**config.mk**
```make
export PLATFORM = asap7
export DESIGN_NAME = shift_unit
export DESIGN_NICKNAME = d
export VERILOG_FILES = /design/src/rtl/shift_unit.sv
export SDC_FILE = /design/constraint.sdc
export NUM_CORES = 1
export LEC_CHECK = 0
export BUFFER_PORTS_ARGS = -buffer_cell BUFx3_ASAP7_75t_R
export CORE_ASPECT_RATIO = 1.25
export CORE_UTILIZATION = 55
export CORNER = BC
export CTS_BUF_LIST = BUFx4_ASAP7_75t_R
export CTS_CLUSTER_SIZE = 16
export DETAILED_ROUTE_END_ITERATION = 16
export GPL_TIMING_DRIVEN = 0
export PLACE_DENSITY = 0.77
export SETUP_SLACK_MARGIN = 30.0
export SLEW_MARGIN = 0
export SYNTH_ARGS = -nofsm -noshare
export SYNTH_HDL_FRONTEND = slang
export SYNTH_SLANG_ARGS = --single-unit
```
**constraint.sdc**
```tcl
# times in ps, capacitances in fF
create_clock -name clk -period 551 [get_ports clk]
set_clock_uncertainty 5 [all_clocks]
set_input_delay 27.55 -clock clk [delete_from_list [all_inputs] [get_ports clk]]
set_output_delay 27.55 -clock clk [all_outputs]
set_load 1 [all_outputs]
```
**src/rtl/shift_unit.sv**
```systemverilog
// Two-stage registered shift unit: operand register feeding SRL/SLL/SRA/ROR
// shifters, with a result register, all behind valid/ready handshakes.
module shift_unit (
    input  logic        clk,
    input  logic        rst_n,
    input  logic        in_valid,
    output logic        in_ready,
    input  logic [1:0]  in_op,
    input  logic [31:0] in_a,
    input  logic [31:0] in_b,
    output logic        out_valid,
    input  logic        out_ready,
    output logic [31:0] out_result,
    output logic        out_zero,
    output logic        out_carry
);
    localparam logic [1:0] OP_SLL = 2'b01;
    localparam logic [1:0] OP_SRA = 2'b10;
    localparam logic [1:0] OP_ROR = 2'b11;

    logic        s1_valid_reg, s1_valid_next;
    logic [1:0]  s1_op_reg, s1_op_next;
    logic [31:0] s1_a_reg, s1_a_next;
    logic [4:0]  s1_sh_reg, s1_sh_next;

    logic        out_valid_reg, out_valid_next;
    logic [31:0] out_result_reg, out_result_next;
    logic        out_zero_reg, out_zero_next;
    logic        out_carry_reg, out_carry_next;

    logic        s2_load;
    logic        accept;

    logic        is_left;
    logic        rotate;
    logic        fill;
    logic [31:0] rev_a;
    logic [31:0] src;
    logic [31:0] right_res;
    logic [31:0] rev_res;
    logic [31:0] shift_res;
    logic [4:0]  sh_m1;
    logic        shift_carry;

    assign s2_load  = s1_valid_reg && (!out_valid_reg || out_ready);
    assign in_ready = rst_n && (!s1_valid_reg || s2_load);
    assign accept   = in_valid && in_ready;

    // Left shifts reuse the right shifter on the bit-reversed operand.
    assign is_left = (s1_op_reg == OP_SLL);
    assign rotate  = (s1_op_reg == OP_ROR);
    assign fill    = (s1_op_reg == OP_SRA) && s1_a_reg[31];

    generate
        for (genvar gi = 0; gi < 32; gi++) begin : gen_rev
            assign rev_a[gi]   = s1_a_reg[31-gi];
            assign rev_res[gi] = right_res[31-gi];
        end
    endgenerate

    assign src = is_left ? rev_a : s1_a_reg;

    always_comb begin
        right_res = src;
        for (int k = 0; k < 5; k++) begin
            if (s1_sh_reg[k]) begin
                if (rotate) begin
                    right_res = (right_res >> (1 << k)) | (right_res << (32 - (1 << k)));
                end else begin
                    right_res = (right_res >> (1 << k))
                              | (fill ? ~(32'hFFFF_FFFF >> (1 << k)) : 32'h0);
                end
            end
        end
    end

    assign shift_res = is_left ? rev_res : right_res;

    // In the reversed frame the last bit shifted out is always src[sh-1].
    assign sh_m1       = s1_sh_reg - 5'd1;
    assign shift_carry = (s1_sh_reg != 5'd0) && src[sh_m1];

    always_comb begin
        s1_valid_next   = s1_valid_reg;
        s1_op_next      = s1_op_reg;
        s1_a_next       = s1_a_reg;
        s1_sh_next      = s1_sh_reg;
        out_valid_next  = out_valid_reg;
        out_result_next = out_result_reg;
        out_zero_next   = out_zero_reg;
        out_carry_next  = out_carry_reg;

        if (accept) begin
            s1_valid_next = 1'b1;
            s1_op_next    = in_op;
            s1_a_next     = in_a;
            s1_sh_next    = in_b[4:0];
        end else if (s2_load) begin
            s1_valid_next = 1'b0;
        end

        if (s2_load) begin
            out_valid_next  = 1'b1;
            out_result_next = shift_res;
            out_zero_next   = (shift_res == 32'h0);
            out_carry_next  = shift_carry;
        end else if (out_ready) begin
            out_valid_next = 1'b0;
        end
    end

    always_ff @(posedge clk) begin
        if (!rst_n) begin
            s1_valid_reg   <= 1'b0;
            s1_op_reg      <= 2'b00;
            s1_a_reg       <= 32'h0;
            s1_sh_reg      <= 5'd0;
            out_valid_reg  <= 1'b0;
            out_result_reg <= 32'h0;
            out_zero_reg   <= 1'b0;
            out_carry_reg  <= 1'b0;
        end else begin
            s1_valid_reg   <= s1_valid_next;
            s1_op_reg      <= s1_op_next;
            s1_a_reg       <= s1_a_next;
            s1_sh_reg      <= s1_sh_next;
            out_valid_reg  <= out_valid_next;
            out_result_reg <= out_result_next;
            out_zero_reg   <= out_zero_next;
            out_carry_reg  <= out_carry_next;
        end
    end

    assign out_valid  = out_valid_reg;
    assign out_result = out_result_reg;
    assign out_zero   = out_zero_reg;
    assign out_carry  = out_carry_reg;
endmodule

```
==> impl_metrics.ini, run 1 <==
[setup_path]
worstPathRequired_ps = 590
worst_setup_path_start_kind = flop
path_class = reg -> reg
ff2ff_setup_slack_ps = 203
crit_path_max_fanout = 10
critPathMaxStageDelay_ps = 51
crit_slowest_cell = DFFHQNx1
crit_path_end_kind = flop
crit_arrival_ps = 387
path_cells = INVx2 -> BUFx6f -> NAND2x2 -> BUFx2 -> AO21x1 -> OA222x2 -> AO32x1 -> AO221x1 -> OA21x2 -> AND5x1 -> AND4x1 -> AO31x2

[timing]
max_clock_freq_ghz = 2.87
worst_slack_ps = 203
slew_headroom_pct = 81.2
post-route-period-util_pct = 63.2
rsz0062_at_grt = no
drv_slew = 0
min_period_ps = 348
setup_viol_count_final = 0
tightestPinTransition_ps = 60.2
finalHoldViolCount = 0
tns_ps = 0

[power]
power_leakage_nw = 90.2
pwr_density_cell_mw_per_mm2 = 6280
total_power_uw = 873
vdd_drop_max_uv = 1760

[floorplan]
initial_core_util_pct = 55.6
dieArea_um2 = 284
rows = 61
die_y_um = 18.6
fp.dieW_um = 15.3
io_pins = 106
coreArea_um2 = 218

[yosys]
ys_ff_latch = 75
netlist_area_um2 = 121
async_flop_share_pct = 0
synth-main-ff-cell = DFFHQNx1
synth_cell_type_count = 41
synth_cells = 1081
postSynthAreaPerCell_um2 = 0.112
seq_area_frac_synth_pct = 18.1
synth_nets = 1151
yosysWarnings = 1

[placed_design]
port_buffers = 78
hpwl_um = 3220
gp_congestion = 0.710
dp_slack_ps = 209

[drt]
wl_m4_um = 553
drtIter0Drc = 429
via_per_inst = 8.96
first_pass_iters = 4
drt-total-wl_um = 4050
wl_m3_um = 2060
route.detailed.drc = 0
routedLengthm2_um = 1040
ant_nets = 0
wl_per_cell_um = 2.94
highest_layer = M7
via_count = 12300

[global_route]
grt_start_max_net_pins = 15
first_global_vias = 11000
grt-ovfl-total = 0
grtUsageTotal_pct = 16.9
grt_pass1_wl_um = 5920

[clocking]
root_buffer = BUFx4
htreeDepth = 3
clk_latency_ps = 52
cts_tree = done
clk_pin_slew_worst_paths_ps = 22
cts_setup_buffers = 0
cts_buffer_depth = 2
cts_resized = 0
cts_buffers = 9
cts.sinks = 75

[cells_and_area]
final_core_util_pct = 63.8
diodes = 0
area.growth.synth_to_final_pct = 14.7
drive_gt1_share_pct = 51.0
n_fill_cell = 1299
final_net_count = 1321

[hold_path]
hp-class = in -> reg

[job]
cap_violations = 0

[outcome]
status = complete, no violations
metrics by stage:
| stage | hold slack [ps] | area [um2] | std cells |
|---|---|---|---|
| after floorplan | 26.1 | 121 | 1081 |
| after global placement | 35.2 | 132 | 1281 |
| after detailed placement | 35.4 | 132 | 1281 |
| after CTS | 3.81 | 139 | 1378 |
| after global routing | 3.63 | 139 | 1378 |
| final | 3.99 | 139 | 1378 |
synth_stat cells (4+ instances only):
cell type | instances | share of area, %
INVx1 | 81 | 2.9
OA22x2 | 18 | 2.2
AO21x1 | 121 | 8.7
AOI21x1 | 9 | 0.87
OR4x1 | 18 | 1.5
AOI22x1 | 4 | 0.48
OR3x1 | 44 | 3.2
AOI211x1 | 15 | 2.2
DFFHQNx1 | 75 | 18
OA211x2 | 90 | 8.7
BUFx3 | 9 | 0.65
OA33x2 | 11 | 1.3
AND2x2 | 87 | 6.3
NOR2x1 | 20 | 1.4
NAND2x1 | 40 | 2.9
AO221x1 | 29 | 3.5
OA21x2 | 70 | 5.9
XNOR2x2 | 4 | 0.53
AND4x1 | 21 | 1.8
AO222x2 | 11 | 1.6
OR5x1 | 7 | 0.67
AND3x1 | 83 | 6.0
OA31x2 | 5 | 0.90
OAI21x1 | 12 | 1.2
AO22x1 | 10 | 1.1
BUFx2 | 97 | 5.8
AO32x1 | 19 | 1.8
OR2x2 | 33 | 2.4
OA222x2 | 9 | 1.3
AO211x2 | 8 | 1.5
worst max-delay path: cells and delay by family, from the launching register on:
| kind | cells | cell delay (ps) |
|---|---|---|
| buffers and inverters | 3 | 57 |
| AND/OR/NAND/NOR | 3 | 72 |
| AO/OA/AOI/OAI | 6 | 147 |
| flip-flops | 1 | 51 |
path summary, 6_finish.rpt:
kind             startpoint             end  depth (start not counted)
max            s1_op_reg[0]        out_zero                         12
min                in_a[10]    s1_a_reg[10]                          4
max reg2reg    s1_op_reg[0]        out_zero                         12
min reg2reg  out_result[26]  out_result[26]                          1
final cells by class:
class	instances	area [um2]	share of cell area [%]
Clock inverter	7	0.642	0.462
Timing Repair Buffer	159	12.7	9.16
Buffer	109	8.27	5.95
Clock buffer	9	0.919	0.661
Multi-Input combinational cell	813	87.3	62.8
Tap cell	122	3.56	2.56
Inverter	84	3.72	2.68
Sequential cell	75	21.9	15.7
kinds of logic after synthesis:
logic type,synth area share [%]
AOI/OAI and AO/OA,44.5
buffers and inverters,9.89
and+or+nand+nor,27.1
xor gates and xnor gates,0.530
DFF,18.1
report_power, final:
group / total, mW / internal, mW / leakage, nW / switching (mW)
Sequential: 0.245 / 0.224 / 12.1 / 0.0203
Clock: 0.135 / 0.0477 / 1.17 / 0.0875
Combinational: 0.493 / 0.250 / 76.9 / 0.243
Total: 0.873 / 0.522 / 90.2 / 0.351
layout by cell type (no fill, tap or decap), drive strengths merged, types with 21 or more instances in the layout:
master  instances
BUF           277
AO21          121
INV            91
OA211          90
AND2           87
AND3           83
DFFHQN         75
OA21           70
OR3            44
NAND2          41
OR2            33
AO221          29
AND4           21
what timing repair did:
action,4_1_cts,5_1_grt
hold buffers,81,0
hold endpoints to repair,41,0
endpoints found under the setup margin,0,0
per-layer routing:
metal	up-vias	track usage, %
M7	-	0
M6	2	0
M5	12	9.72
M4	286	3.61
M3	1342	37.7
M2	6272	30.9
M1	4432	-
No activity file was read; power rests on OpenSTA's default activity.
==> inputs of run 2 (changes only) <==
--- a/config.mk
+++ b/config.mk
@@ -13,7 +13,7 @@
 export CTS_CLUSTER_SIZE = 16
 export DETAILED_ROUTE_END_ITERATION = 16
 export GPL_TIMING_DRIVEN = 0
-export PLACE_DENSITY = 0.77
+export PLACE_DENSITY = 0.8
 export SETUP_SLACK_MARGIN = 30.0
 export SLEW_MARGIN = 0
 export SYNTH_ARGS = -nofsm -noshare
==> constraint.sdc (replaced) <==
# times in ps, capacitances in fF
create_clock -name clk -period 305 [get_ports clk]
set_clock_uncertainty 5 [all_clocks]
set_input_delay 15.25 -clock clk [delete_from_list [all_inputs] [get_ports clk]]
set_output_delay 15.25 -clock clk [all_outputs]
set_load 1 [all_outputs]
==> run 2 against run 1 <==
Compared with the run above:
- the flow now finishes with violations (setup timing)
- die area unchanged
- cell count up 4.8%
- combinational power up 95%
- power up 91%
- highest routed layer unchanged
==> impl_metrics.ini, run 2 (synthesis gave the netlist of run 1 again) <==
[placed_design]
placedCellCount = 1281
place_area_um2 = 133
gp_congestion = 0.757
hpwl_um = 3160
dp_slack_ps = -22.1
port_buffers = 78

[clocking]
clk_pin_slew_worst_paths_ps = 22
cts_tree = done
cts.sinks = 75
cts_buffers = 9
htreeDepth = 3
clk_latency_ps = 52
root_buffer = BUFx4
cts_buffer_depth = 2

[global_route]
first_global_vias = 11300
grt_pass1_wl_um = 6120
grtUsageTotal_pct = 17.5
grt_start_max_net_pins = 15
grt-ovfl-total = 0

[setup_path]
path_class = reg -> reg
critPathTopFamily = compound AO/OA/AOI/OAI gates
worstPathRequired_ps = 352
crit_path_max_fanout = 5
worst_setup_path_start_kind = flop
path_cells = BUFx3 -> BUFx3 -> AO22x1 -> OR4x1 -> AO33x2 -> OA211x2 -> AO221x1 -> OA31x2 -> OA211x2 -> AND4x1 -> AO31x2
crit_slowest_cell = DFFHQNx2
critPathBufInv = 2
critPathMaxStageDelay_ps = 53
crit_arrival_ps = 371
crit_path_end_kind = flop
critPathLaunch = s1_op_reg[1]
r2r-start = s1_op_reg[1]

[drt]
route.detailed.drc = 0
via_per_inst = 9.02
first_pass_iters = 4
wl_per_cell_um = 2.96
drt-total-wl_um = 4270
drtIter0Drc = 552
ant_nets = 0
via_count = 13000

[timing]
max_clock_freq_ghz = 3.09
tightestPinTransition_ps = 64.9
drv_slew = 0
setup_viol_count_final = 19
post-route-period-util_pct = 106
worst_slack_ps = -18.7
min_period_ps = 324
finalHoldViolCount = 0
holdWs_ps = 3.68
slew_headroom_pct = 79.7
rsz0062_at_grt = yes

[floorplan]
io_pins = 106
fp.dieW_um = 15.3
initial_core_util_pct = 55.6
die_y_um = 18.6
rows = 61
dieArea_um2 = 284
coreArea_um2 = 218

[cells_and_area]
final_area_um2 = 148
drive_gt1_share_pct = 55.3
final_common_cell = BUFx2
regArea_um2 = 21.9
area.growth.synth_to_final_pct = 22.0
diodes = 0
mostFrequentLayoutCells = BUFx2, BUFx3, AO21x1
n_fill_cell = 1104
stdcell_count = 1444
multi_input_area_um2 = 88.0
final_net_count = 1387

[power]
power_leakage_nw = 100
pwr_density_cell_mw_per_mm2 = 11300
total_power_mw = 1.67
vdd_drop_max_uv = 3760

[outcome]
failed_checks = setup timing
status = finished, violations left

[hold_path]
hp-class = in -> reg
hp-start = rst_n

[job]
cap_violations = 0
run 2: cell count changes in the layout (fill, tap and decap cells not counted), moves of 3 or more:
cell	before	now
BUFx2	178	184
DFFHQNx2	0	4
AND2x2	87	84
AND2x4	0	3
AO21x2	0	9
BUFx12f	0	4
AO22x1	10	6
AO21x1	121	112
DFFHQNx1	75	71
BUFx3	87	114
BUFx6f	2	20
BUFx4f	1	10
AO22x2	0	4
run 2: cell type report:
class / count / area share (%)
multi-input combinational: 814 / 59.6
sequential: 75 / 14.8
timing repair buffer: 224 / 12.1
buffer: 109 / 7.26
inverter: 84 / 2.54
tap: 122 / 2.41
clock buffer: 10 / 0.691
clock inverter: 6 / 0.553
run 2: path summary, 6_finish.rpt:
| check | end | slack (ps) | depth (start not counted) |
|---|---|---|---|
| worst max-delay path | out_zero | -19 | 11 |
| worst min-delay path | out_zero | 4 | 4 |
| worst max register to register | out_zero | -19 | 11 |
| worst min register to register | out_result[17] | 35 | 1 |
run 2: power by group:
part	internal, mW	leakage [nW]	switching [mW]
registers	0.406	12.3	0.0400
logic	0.503	86.7	0.456
clock network	0.0943	1.24	0.167
run 2: stage by stage:
step	utilization, %	TNS (ps)
global route	67.8	-189
global placement	60.9	-62.8
floorplan	-	0
finish	67.8	-117
CTS	66.6	-55.0
detailed placement	60.9	-80.0
run 2: what timing repair did:
| item | CTS | global route |
|---|---|---|
| hold buffers | 122 | 0 |
| setup buffers | 8 | 9 |
| resized for setup | 35 | 38 |
| pin swaps | 7 | 11 |
| setup endpoints to repair | 34 | 34 |
| gates cloned | 3 | 5 |
| hold endpoints to repair | 41 | 0 |
run 2: worst register-to-register path: cells and delay by family (launching register included):
kind / cells / stage delay [ps]
compound gates: 7 / 179
flops: 1 / 53
simple gates: 2 / 47
buf+inv: 2 / 42
run 2: routing by layer:
layer  routed length (um)  vias to the layer above  GRT usage, %  part of all wire, %
M4                    653                      309          4.34                   15
M3                   2150                     1548          38.1                   50
M6                      5                        2             0                 0.12
M7                      4                        -             0                0.094
M2                   1100                     6593          33.1                   26
M5                    355                       12          9.35                  8.3
M1                      -                     4565             -                    -
